File: config.mk
export PLATFORM = asap7
export DESIGN_NAME = rx_bit_timer
export DESIGN_NICKNAME = d
export VERILOG_FILES = /design/src/rtl/rx_bit_timer.sv
export SDC_FILE = /design/constraint.sdc
export NUM_CORES = 1
export LEC_CHECK = 0
export BUFFER_PORTS_ARGS = -buffer_cell BUFx2_ASAP7_75t_R
export CAP_MARGIN = 25
export CELL_PAD_IN_SITES_DETAIL_PLACEMENT = 1
export CELL_PAD_IN_SITES_GLOBAL_PLACEMENT = 1
export CORE_MARGIN = 2.5
export CORE_UTILIZATION = 50
export CORNER = BC
export DETAILED_ROUTE_END_ITERATION = 6
export PLACE_DENSITY = 0.86
export SLEW_MARGIN = 20
export SYNTH_ARGS = -nofsm -noshare
export SYNTH_HDL_FRONTEND = slang
export SYNTH_SLANG_ARGS = --single-unit
File: constraint.sdc
# times in ps, capacitances in fF
create_clock -name clk_i -period 804 [get_ports clk_i]
set_input_delay 40.2 -clock clk_i [delete_from_list [all_inputs] [get_ports clk_i]]
set_output_delay 40.2 -clock clk_i [all_outputs]
set_load 0.5 [all_outputs]
File: src/rtl/rx_bit_timer.sv
// UART RX bit-timing engine: one sample strobe at the centre of every frame bit,
// with a runtime baud divisor, false-start rejection and a frame-done pulse.
module rx_bit_timer #(
   parameter int unsigned CLKS_PER_BIT = 10417,
   parameter int unsigned DATA_BITS    = 8,
   parameter int unsigned PARITY_EN    = 0,
   parameter int unsigned STOP_BITS    = 1,
   parameter int unsigned CNT_W        = 16
) (
   input  logic             clk_i,
   input  logic             rx_srst_ni,
   input  logic             rx_rst_i,
   input  logic             rx_en_fsm_i,
   input  logic             rx_line_i,
   input  logic [CNT_W-1:0] rx_baud_div_i,
   output logic             rx_sample_tick_o,
   output logic [3:0]       rx_bit_idx_o,
   output logic             rx_frame_done_o,
   output logic             rx_false_start_o,
   output logic             rx_busy_o
);

   localparam int unsigned      FRAME_BITS = 1 + DATA_BITS + PARITY_EN + STOP_BITS;
   localparam logic [CNT_W-1:0] DefDiv     = CNT_W'(CLKS_PER_BIT);
   localparam logic [3:0]       LastIdx    = 4'(FRAME_BITS - 1);

   typedef enum logic [1:0] {StIdle, StStart, StBits, StDone} state_e;

   state_e           state_q;
   logic [CNT_W-1:0] cnt_q;
   logic [CNT_W-1:0] div_q;
   logic [3:0]       idx_q;
   logic             tick_q;
   logic             done_q;
   logic             fs_q;
   logic [CNT_W-1:0] eff_div;
   logic [3:0]       idx_inc;

   // Divisors below 2 cannot produce a half-bit delay, so fall back to the default.
   assign eff_div = (rx_baud_div_i < CNT_W'(2)) ? DefDiv : rx_baud_div_i;
   assign idx_inc = idx_q + 4'd1;

   always_ff @(posedge clk_i) begin
      tick_q <= 1'b0;
      done_q <= 1'b0;
      fs_q   <= 1'b0;
      if (!rx_srst_ni || rx_rst_i) begin
         state_q <= StIdle;
         cnt_q   <= '0;
         idx_q   <= '0;
         div_q   <= DefDiv;
      end else if (!rx_en_fsm_i) begin
         state_q <= StIdle;
         cnt_q   <= '0;
         idx_q   <= '0;
      end else begin
         unique case (state_q)
            StIdle: begin
               div_q   <= eff_div;
               cnt_q   <= (eff_div >> 1) - CNT_W'(1);
               state_q <= StStart;
            end
            StStart: begin
               if (cnt_q == '0) begin
                  if (!rx_line_i) begin
                     tick_q  <= 1'b1;
                     idx_q   <= '0;
                     cnt_q   <= div_q - CNT_W'(1);
                     state_q <= StBits;
                  end else begin
                     fs_q    <= 1'b1;
                     state_q <= StDone;
                  end
               end else begin
                  cnt_q <= cnt_q - CNT_W'(1);
               end
            end
            StBits: begin
               if (cnt_q == '0) begin
                  tick_q <= 1'b1;
                  idx_q  <= idx_inc;
                  cnt_q  <= div_q - CNT_W'(1);
                  if (idx_inc == LastIdx) begin
                     done_q  <= 1'b1;
                     state_q <= StDone;
                  end
               end else begin
                  cnt_q <= cnt_q - CNT_W'(1);
               end
            end
            StDone: begin
               // Parked until enable drops; counter and index frozen.
            end
            default: state_q <= StIdle;
         endcase
      end
   end

   assign rx_sample_tick_o = tick_q;
   assign rx_bit_idx_o     = idx_q;
   assign rx_frame_done_o  = done_q;
   assign rx_false_start_o = fs_q;
   assign rx_busy_o        = (state_q == StStart) || (state_q == StBits);

endmodule

## Word level (Yosys, flattened, before mapping)

Index checks and enable logic that the tools add are counted.

- Memories kept: 0
- Register bits: 41
- Word-level logic and storage cells: 58
- Output and inout bits: 8
- Bits in writable memories: 0
- Bits in read-only memories: 0
- Bits in latches: 0

- Add/subtract/negate cells: 4
- Mux-type cells: 20
- Shifts and indexed selects: 0
- Eq/ne operators: 8
- Reductions and logical operators: 14
- Bitwise logic cells: 4
- $mul: 0
- $lt $le $gt $ge: 1
- Div/mod/pow operators: 0

Operators with widths:

| cell | count |
|---|---|
| two-way mux 16 bit | 4 |
| one-hot mux 16 bit (3 select lines) | 1 |
| subtractor 16 x 1 -> 16 bit (second input constant) | 2 |
| logical NOT 16 bit | 1 |
| < comparator 16 x 2 -> 1 bit (second input constant) | 1 |
| subtractor 15 x 1 -> 16 bit (second input constant) | 1 |
| two-way mux 4 bit | 3 |
| inequality test 2 bit (second input constant) | 4 |
| one-hot mux 4 bit (2 select lines) | 1 |
| AND reduction 4 bit | 2 |
| OR reduction 4 bit | 2 |
| two-way mux 1 bit | 6 |
| two-way mux 2 bit | 3 |
| one-hot mux 2 bit (3 select lines) | 1 |
| adder 4 x 1 -> 4 bit (second input constant) | 1 |
| == test 4 bit (second input constant) | 1 |
| NOT 1 bit | 4 |
| AND reduction 2 bit | 2 |
| inequality test 3 bit (second input constant) | 1 |
| nonzero test 3 bit | 1 |
| == test 2 x 1 -> 1 bit (second input constant) | 1 |
| == test 2 bit (second input constant) | 1 |
| logical NOT 2 bit | 1 |
| logical OR 1 bit | 2 |
| other kinds (4) | 4 |

## Longest topological paths before layout

Gate-level depths: netlist (run 1).

- Depth after elaboration: 5
- Gate-level depth with buffers: 10

## Least setup slack after synthesis (run 1)

Ideal clock, no wire load.

- Path kind: flip-flop to flip-flop
- Start point: register state_q[0]
- End point: register cnt_q[12]
- Clock period less this slack: 263.5 ps
- Arrival: 253.4 ps
- Path slack: 540.5 ps
- Cell stages (with the launch flop): 10
- Path buffers: 1
- Cells stage by stage: DFFHQNx1 XNOR2x1 INVx2 BUFx3 AND2x2 AO32x1 AND4x2 AND4x1 XNOR2x2 OA211x2

- Longest elaborated chain between the ends: 3

RTL lines:

| what | RTL line | text |
|---|---|---|
| start: declaration | 29 | `state_e state_q;` |
| start signal: assignment | 48 | `state_q <= StIdle;` |
| start signal: assignment | 53 | `state_q <= StIdle;` |
| start signal: assignment | 61 | `state_q <= StStart;` |
| == test 2 x 1 -> 1 bit, or another cell as far along | 57 | `unique case (state_q)` |
| inequality test 3 bit (no line) / nonzero test 3 bit (equally long branches) | n/a |  |
| AND reduction 2 bit (no line) | n/a |  |
| end signal: assignment | 60 | `cnt_q <= (eff_div >> 1) - CNT_W'(1);` |
| end signal: assignment | 68 | `cnt_q <= div_q - CNT_W'(1);` |
| end signal: assignment | 75 | `cnt_q <= cnt_q - CNT_W'(1);` |
| end: declaration | 30 | `logic [CNT_W-1:0] cnt_q;` |

Several ways; a longest one is shown, not always the timed one.
A chain may end at the register's enable or synchronous reset.

## Worst setup path in the final report (run 1)

Same ends and word-level chain as after synthesis.

==> impl_metrics.toml, run 1 <==
[die]
num_rows = 30
dieArea_sq_um = 184
io_pins = 29
initial_utilization_pct = 53.3
die_w_um = 13.6
fp.dieH_um = 13.6
core_area_sq_um = 68.7

[clocking]
cts_tree = "built"
clkSlewWorstSetupHoldPaths_ps = 28
h-tree-depth = 2
cts.sinks = 41
cts_hold_buf = 0
root_buffer = "BUFx2"
cts_setup_buffers = 0
clk_path_buf_depth = 2
cts_resized = 0
clk_latency_ps = 41
cts_buffers = 5

[pwr]
ir_drop_mv = 0.782
total_power_mw = 0.162
p_leak_nw = 26.4
power_density_nw_per_um2 = 4030

[global_routing]
grt_usage_pct = 5.24
grt_max_degree = 33
grt-ovfl-total = 0
grt_pass1_vias = 2470
grt_pass1_wl_um = 1250

[cells_and_area]
drive_above_1_share_pct = 39.9
fin_nets = 333
final_common_cell = "NAND2x1"
multi_input_area_sq_um = 22.9
mostFrequentLayoutCells = "NAND2x1 (51), DFFHQNx1 (41), BUFx2 (34)"
syn_to_final_growth_pct = 9.76
final_util_pct = 58.5
fillCellCount = 518
diodes = 0
register_area_sq_um = 12.0

[placement]
dp_hpwl_um = 624
gp_congestion = 0.550
port_buffers = 28

[yosys]
yosysTopAreaCell = "DFFHQNx1"
mappedNetlistArea_sq_um = 36.6
ys_seq_area_share_pct = 32.7
syn_nets = 309
yosysWarnings = 1
netlist.area_leader.share_pct = 32.7
ys_ff_latch = 41
syn_inst = 288
yosysUniqueCellTypes = 31
syn_avg_cell_area_sq_um = 0.127
synth_area_leaders = "DFFHQNx1 (33%), NAND2x1 (12%), OA211x2 (8.9%)"

[sta]
slew_headroom_pct = 39.0
setup_viol = 0
finClkSkew_ps = 3.86
max_freq_mhz = 2950
drv_slew = 0
worstMarginPinSlew_ps = 195
min_period_ps = 339
whs_ps = 14.0
setup_tns_ps = 0
min_period_over_period_pct = 42.2
hold_viol = 0
rsz0062_at_grt = "false"

[detailed_routing]
wl_m2_um = 326
drc = 0
initialDrtViolationCount = 65
wl_m4_um = 84
routedWlPerCell_um = 2.09
wirelength_um = 779
first_pass_iters = 3
dr_wl_m3_um = 346
ant_nets = 0
num_vias = 2637
viasPerCell = 7.07

[critical_path]
end_kind = "register"
crit_type = "register to register"
path_max_fanout = 21
cp.required_ps = 836
worstPathArrival_ps = 371
start_kind = "register"

[run_status]
status = "completed"

[hold_path]
hold_class = "primary input to register"

[job]
cap_violations = 0
[sequential cells by signal, summed over array words and instances, names as in the netlist]
signal and count:
rx_frame_done_o 1, rx_bit_idx_o 4, rx_sample_tick_o 1, rx_false_start_o 1, state_q 2, div_q 16, cnt_q 16
[final timing paths]
path                             startpoint  cells past startpoint  slack [ps]               end
worst min-delay path            rx_en_fsm_i                      3          14   rx_bit_idx_o[0]
worst max register to register   state_q[0]                      9         465         cnt_q[12]
worst min register to register   state_q[1]                      1          43  rx_false_start_o
worst max-delay path             state_q[0]                      9         465         cnt_q[12]
[stage by stage]
step / cell area [sq um] / cells / setup slack [ps]
global placement: 39.6 / 365 / 471
CTS: 40.2 / 373 / 469
floorplan: 36.6 / 288 / 540
finish: 40.2 / 373 / 465
global route: 40.2 / 373 / 453
detailed placement: 39.6 / 365 / 466
[cells in the mapped netlist]
master and n:
AOI21x1 7, AND4x2 1, AND3x1 10, BUFx2 8, OR3x1 14, OR2x2 11, DFFHQNx1 41, NOR2x1 7
AO31x2 4, INVx1 19, AO22x1 1, AND5x1 1, AO211x2 2, BUFx3 3, AO32x1 1, NOR3x1 1
INVx2 1, OA31x2 2, AO21x1 11, OAI22x1 1, XNOR2x1 1, NAND2x1 51, AND2x2 17, AOI22x1 2
XNOR2x2 11, OA211x2 28, OAI21x1 4, AOI211x1 1, OA21x2 12, AND4x1 11, OR4x1 4
[cell families (layout without fill, tap and decap cells)]
| kind of cell | after synthesis | in the layout | share of synthesized area [%] |
|---|---|---|---|
| and+or+nand+nor | 128 | 128 | 31.5 |
| AOI/OAI and AO/OA | 76 | 76 | 25.8 |
| xor gates and xnor gates | 12 | 12 | 5.30 |
| buffers and inverters | 31 | 56 | 4.74 |
| DFF | 41 | 41 | 32.7 |
[cell type report]
class	instances	area share [%]
clock buffers	7	1.38
well taps	60	4.35
repair buffers	28	5.08
flip-flops and latches	41	29.8
multi-input cells	216	57.0
inverters	20	2.21
clock inverters	1	0.181
[power by group]
part	leakage, nW	switching, mW	internal [mW]	total (mW)
Combinational	19.5	0.0216	0.0190	0.0406
Clock	0.397	0.0258	0.0137	0.0395
Sequential	6.51	0.00246	0.0794	0.0819
Total	26.4	0.0499	0.112	0.162
[critical path, stage by stage, from the launching register on]
cell      delay (ps)
DFFHQNx1          52
XNOR2x1           45
INVx2             51
AND2x2            25
OA31x2            21
OA211x2           26
AND4x2            36
AND4x1            26
XNOR2x2           21
OA211x2           18
[routing by layer]
layer / GRT usage (%) / part of all wire, %
M2: 12.2 / 42
M3: 9.31 / 44
M4: 2.73 / 11
M5: 1.38 / 2.7
M6: 0 / 0
M7: 0 / 0
Note: power is estimated with default switching activity, not from simulation.
==> run 2, diff against run 1 <==
--- a/config.mk
+++ b/config.mk
@@ -10,10 +10,10 @@
 export CELL_PAD_IN_SITES_DETAIL_PLACEMENT = 1
 export CELL_PAD_IN_SITES_GLOBAL_PLACEMENT = 1
 export CORE_MARGIN = 2.5
-export CORE_UTILIZATION = 50
+export CORE_UTILIZATION = 47
 export CORNER = BC
 export DETAILED_ROUTE_END_ITERATION = 6
-export PLACE_DENSITY = 0.86
+export PLACE_DENSITY = 0.82
 export SLEW_MARGIN = 20
 export SYNTH_ARGS = -nofsm -noshare
 export SYNTH_HDL_FRONTEND = slang
==> constraint.sdc (replaced) <==
# times in ps, capacitances in fF
create_clock -name clk_i -period 346 [get_ports clk_i]
set_input_delay 17.3 -clock clk_i [delete_from_list [all_inputs] [get_ports clk_i]]
set_output_delay 17.3 -clock clk_i [all_outputs]
set_load 0.5 [all_outputs]
==> run 2 against run 1 <==
  * Core utilization decreased by 1.9 points
  * Clock-buffer cell count is 1 lower
  * First-iteration DRC count grew 52%
  * Non-clock buffer count rose by 15
  * Die area increased by 4.0%
  * Hold slack lost 11 ps
  * Sequential share of layout area is 0.89 points lower
  * Critical path depth unchanged
  * Fmax increased by 16%
  * Power grew 140%
  * Global-route usage is 0.24 points lower
  * Critical endpoint unchanged
  * Highest routed layer unchanged
==> impl_metrics.toml, run 2 (synthesized netlist as in run 1, its figures left out) <==
[sta]
hold_viol = 0
setup_viol = 0
drv_slew = 0
whs_ps = 3.08
max_freq_mhz = 3410
layout_setup_ws_ps = 52.7
setup_tns_ps = 0
min_period_over_period_pct = 84.8
worstMarginPinSlew_ps = 111
min_period_ps = 293
slew_headroom_pct = 65.3
rsz0062_at_grt = "false"
finClkSkew_ps = 5.63

[clocking]
clkSlewWorstSetupHoldPaths_ps = 31
cts_buffers = 5
cts_tree = "built"
cts_resized = 0
cts.sinks = 41
clk_path_buf_depth = 2
h-tree-depth = 2
clk_latency_ps = 41
cts_hold_buf = 12
cts_setup_buffers = 0
root_buffer = "BUFx2"

[die]
dieArea_sq_um = 191
die_w_um = 13.8
num_rows = 31
io_pins = 29
core_area_sq_um = 73.2
initial_utilization_pct = 50.0
fp.dieH_um = 13.8

[run_status]
status = "completed"

[placement]
dp_hpwl_um = 627
port_buffers = 28
place_ws_ps = 54.1
gp_congestion = 0.557

[critical_path]
critPathMaxStageDelay_ps = 53
crit_type = "register to register"
end_kind = "register"
path_delay_family = "simple AND/OR/NAND/NOR gates"
worst_path_max_delay_cell = "DFFHQNx1"
worstPathArrival_ps = 324
cp.required_ps = 377
path_cells = "XNOR2x1, INVx2, BUFx3, AND2x2, AO32x1, AND4x2, AND4x1, XNOR2x2, OA211x2"
start_kind = "register"
path_max_fanout = 20
critical_path_buf_inv_count = 2

[detailed_routing]
first_pass_iters = 3
drc = 0
wl_m2_um = 346
viasPerCell = 6.95
wl_m4_um = 76
num_vias = 2703
initialDrtViolationCount = 99
wirelength_um = 809
ant_nets = 0
routedWlPerCell_um = 2.08
dr_wl_m3_um = 373

[pwr]
p_leak_nw = 27.3
power_density_nw_per_um2 = 9360
ir_drop_mv = 2.03

[cells_and_area]
fillCellCount = 540
multi_input_area_sq_um = 22.9
diodes = 0
register_area_sq_um = 12.0
final_common_cell = "NAND2x1"
syn_to_final_growth_pct = 13.1
fin_nets = 348
final_util_pct = 56.6
drive_above_1_share_pct = 42.5
mostFrequentLayoutCells = "NAND2x1 (51), BUFx2 (45), DFFHQNx1 (41)"

[hold_path]
hold_class = "primary input to register"

[global_routing]
grt_max_degree = 33
grt-ovfl-total = 0
grt_usage_pct = 5.01
grt_pass1_wl_um = 1280
grt_pass1_vias = 2583

[job]
cap_violations = 0
==> run 2: path summary, 6_finish.rpt <==
| kind | from | to | slack (ps) | cells after the start |
|---|---|---|---|---|
| worst max register to register | state_q[0] | cnt_q[12] | 53 | 9 |
| worst min register to register | state_q[1] | rx_false_start_o | 46 | 1 |
| worst min-delay path | rx_en_fsm_i | rx_bit_idx_o[0] | 3 | 4 |
| worst max-delay path | state_q[0] | cnt_q[12] | 53 | 9 |
==> run 2: cell type report <==
type | count | area share, %
timing repair buffer | 43 | 7.67
multi-input combinational | 216 | 55.3
sequential | 41 | 28.9
clock inverter | 1 | 0.176
tap | 62 | 4.36
clock buffer | 6 | 1.44
inverter | 20 | 2.15
==> run 2: worst reg2reg max path, stage by stage (launching register included) <==
cell      delay [ps]
DFFHQNx1          53
XNOR2x1           35
INVx2             13
BUFx3             30
AND2x2            24
AO32x1            25
AND4x2            38
AND4x1            26
XNOR2x2           22
OA211x2           18
==> run 2: metrics by stage <==
stage	cell area [sq um]	cells	power, mW
final	41.4	389	0.388
after global routing	41.4	389	0.398
after CTS	41.4	389	0.389
after detailed placement	39.9	370	0.292
after global placement	39.9	370	0.291
after floorplan	36.6	288	0.276
==> run 2: power by group <==
group          internal [mW]  leakage [nW]  switching [mW]
logic                 0.0463          20.3          0.0515
clock network         0.0408         0.495          0.0589
registers              0.185          6.51         0.00572
==> run 2: routing by layer <==
layer	global-route usage [%]	vias to the layer above	share of wire, %
M2	11.5	1494	43
M7	0	-	0
M6	0	0	0
M3	9.52	107	46
M4	2.43	16	9.4
M5	0.832	0	1.5
M1	-	1086	-
==> run 3, diff against run 2 <==
--- a/config.mk
+++ b/config.mk
@@ -10,10 +10,10 @@
 export CELL_PAD_IN_SITES_DETAIL_PLACEMENT = 1
 export CELL_PAD_IN_SITES_GLOBAL_PLACEMENT = 1
 export CORE_MARGIN = 2.5
-export CORE_UTILIZATION = 47
+export CORE_UTILIZATION = 42
 export CORNER = BC
 export DETAILED_ROUTE_END_ITERATION = 6
-export PLACE_DENSITY = 0.82
+export PLACE_DENSITY = 0.77
 export SLEW_MARGIN = 20
 export SYNTH_ARGS = -nofsm -noshare
 export SYNTH_HDL_FRONTEND = slang
==> constraint.sdc (replaced) <==
# times in ps, capacitances in fF
create_clock -name clk_i -period 255 [get_ports clk_i]
set_input_delay 12.75 -clock clk_i [delete_from_list [all_inputs] [get_ports clk_i]]
set_output_delay 12.75 -clock clk_i [all_outputs]
set_load 0.5 [all_outputs]
==> run 3 against run 2 <==
  * The run now ends with negative setup slack unresolved
  * Flip-flop and latch count did not move
  * Sequential power increased by 35%
  * Clock power grew 78%
  * Core utilization is 0.85 points lower
  * First-iteration DRC count decreased by 20%
  * Critical endpoint is now cnt_q[14]
  * Final area up 11%
  * Sequential share of layout area down 2.9 points
==> impl_metrics.toml, run 3 (synthesized netlist as in run 1, its figures left out) <==
[run_status]
status = "finished, violations left"
violations = "negative setup slack"

[hold_path]
min_path_cells = 3
min_to = "div_q[7]"
holdCritStartpoint = "rx_baud_div_i[7]"
hold_class = "primary input to register"

[die]
dieArea_sq_um = 206
core_area_sq_um = 82.8
io_pins = 29
fp.dieH_um = 14.3
initial_utilization_pct = 44.2
num_rows = 33
die_w_um = 14.3

[clocking]
clk_latency_ps = 41
root_buffer = "BUFx2"
clk_path_buf_depth = 2
cts_tree = "built"
h-tree-depth = 2
cts.sinks = 41
clkSlewWorstSetupHoldPaths_ps = 30
cts_buffers = 5

[critical_path]
rr_worst_depth = 9
end_kind = "register"
cp.required_ps = 288
start_kind = "register"
ff2ff_setup_slack_ps = -1
path_max_fanout = 6
r2r_end = "cnt_q[14]"
worstPathArrival_ps = 289
reg2reg_from = "state_q[1]"
crit_type = "register to register"

[detailed_routing]
wirelength_um = 861
ant_nets = 0
drc = 0
routedWlPerCell_um = 1.96
initialDrtViolationCount = 79
viasPerCell = 6.55
num_vias = 2874
first_pass_iters = 2

[placement]
dpl.cell_count = 414
gp_congestion = 0.559
dp_hpwl_um = 693
placed_area_sq_um = 43.7
port_buffers = 28

[sta]
rsz0062_at_grt = "true"
min_period_over_period_pct = 100
finClkSkew_ps = 3.82
layout_setup_ws_ps = -1.14
min_period_ps = 256
hold_viol = 0
setup_tns_ps = -1.84
setup_viol = 2
slew_headroom_pct = 66.1
max_freq_mhz = 3900
drv_slew = 0
worstMarginPinSlew_ps = 109

[pwr]
total_power_mw = 0.592
ir_drop_mv = 3.08
power_density_nw_per_um2 = 12800
p_leak_nw = 33.2

[cells_and_area]
mostFrequentLayoutCells = "NAND2x1 (49), BUFx2 (47), BUFx3 (42)"
final_cell_area_sq_um = 46.1
fillCellCount = 614
fin_cells = 439
syn_to_final_growth_pct = 26.0
diodes = 0
drive_above_1_share_pct = 50.1
final_common_cell = "NAND2x1"
fin_nets = 393
final_util_pct = 55.7

[global_routing]
grt-ovfl-total = 0
grt_usage_pct = 5.02
use_m4_pct = 2.11
global_route.usage.m3_pct = 10.1
grt_max_degree = 33
grt_pass1_wl_um = 1370
m2_usage_pct = 10.9
grt_pass1_vias = 2785
grt_busiest_layer = "M2"

[job]
cap_violations = 0
## run 3: metal layers
layer  wire (um)  part of all wire [%]
M7             0                     0
M6             0                     0
M5            19                   2.2
M4            79                   9.2
M3           413                    48
M2           348                    40
## run 3: area by class of cell
class                           instances  area, sq um  share of cell area, %
Sequential cell                        41         12.0                   25.9
Tap cell                               66         1.92                   4.17
Clock inverter                          1       0.0729                  0.158
Timing Repair Buffer                   88         7.32                   15.9
Clock buffer                            7        0.919                   1.99
Multi-Input combinational cell        216         23.0                   50.0
Inverter                               20        0.889                   1.93
## run 3: what timing repair did
item / in CTS / in global routing
setup endpoints to repair: 8 / 8
hold buffers: 14 / 0
pin swaps: 4 / 7
endpoints found under the hold margin: 13 / 0
setup buffers: 3 / 0
resized for setup: 0 / 3
## run 3: critical path, cell delays in order, from the launching register on
cell,delay (ps)
DFFHQNx1,47
XNOR2x1,29
BUFx6f,21
NAND2x2,9
AND4x1,25
OA211x2,23
AND4x1,28
AND3x1,24
XNOR2x2,22
OA211x2,18
## run 3: through the flow
stage	hold slack, ps	setup WS (ps)
final	2.50	-1.14
after global routing	1.07	-6.23
after CTS	0.970	-1.30
after detailed placement	32.6	-14.3
after global placement	32.4	-10.6
after floorplan	16.1	-7.10
## run 3: power breakdown
part | switching (mW) | internal [mW]
combinational | 0.0783 | 0.0811
clock | 0.0861 | 0.0904
sequential | 0.00545 | 0.251
total | 0.170 | 0.422
## run 3: worst max-delay path by stage
stage	start	end	cells after the start
finish	state_q[1]	cnt_q[14]	9
global route	state_q[0]	cnt_q[15]	9
CTS	state_q[0]	cnt_q[15]	9
detailed placement	state_q[1]	cnt_q[15]	9
global placement	state_q[1]	cnt_q[15]	9
floorplan	state_q[0]	cnt_q[12]	9
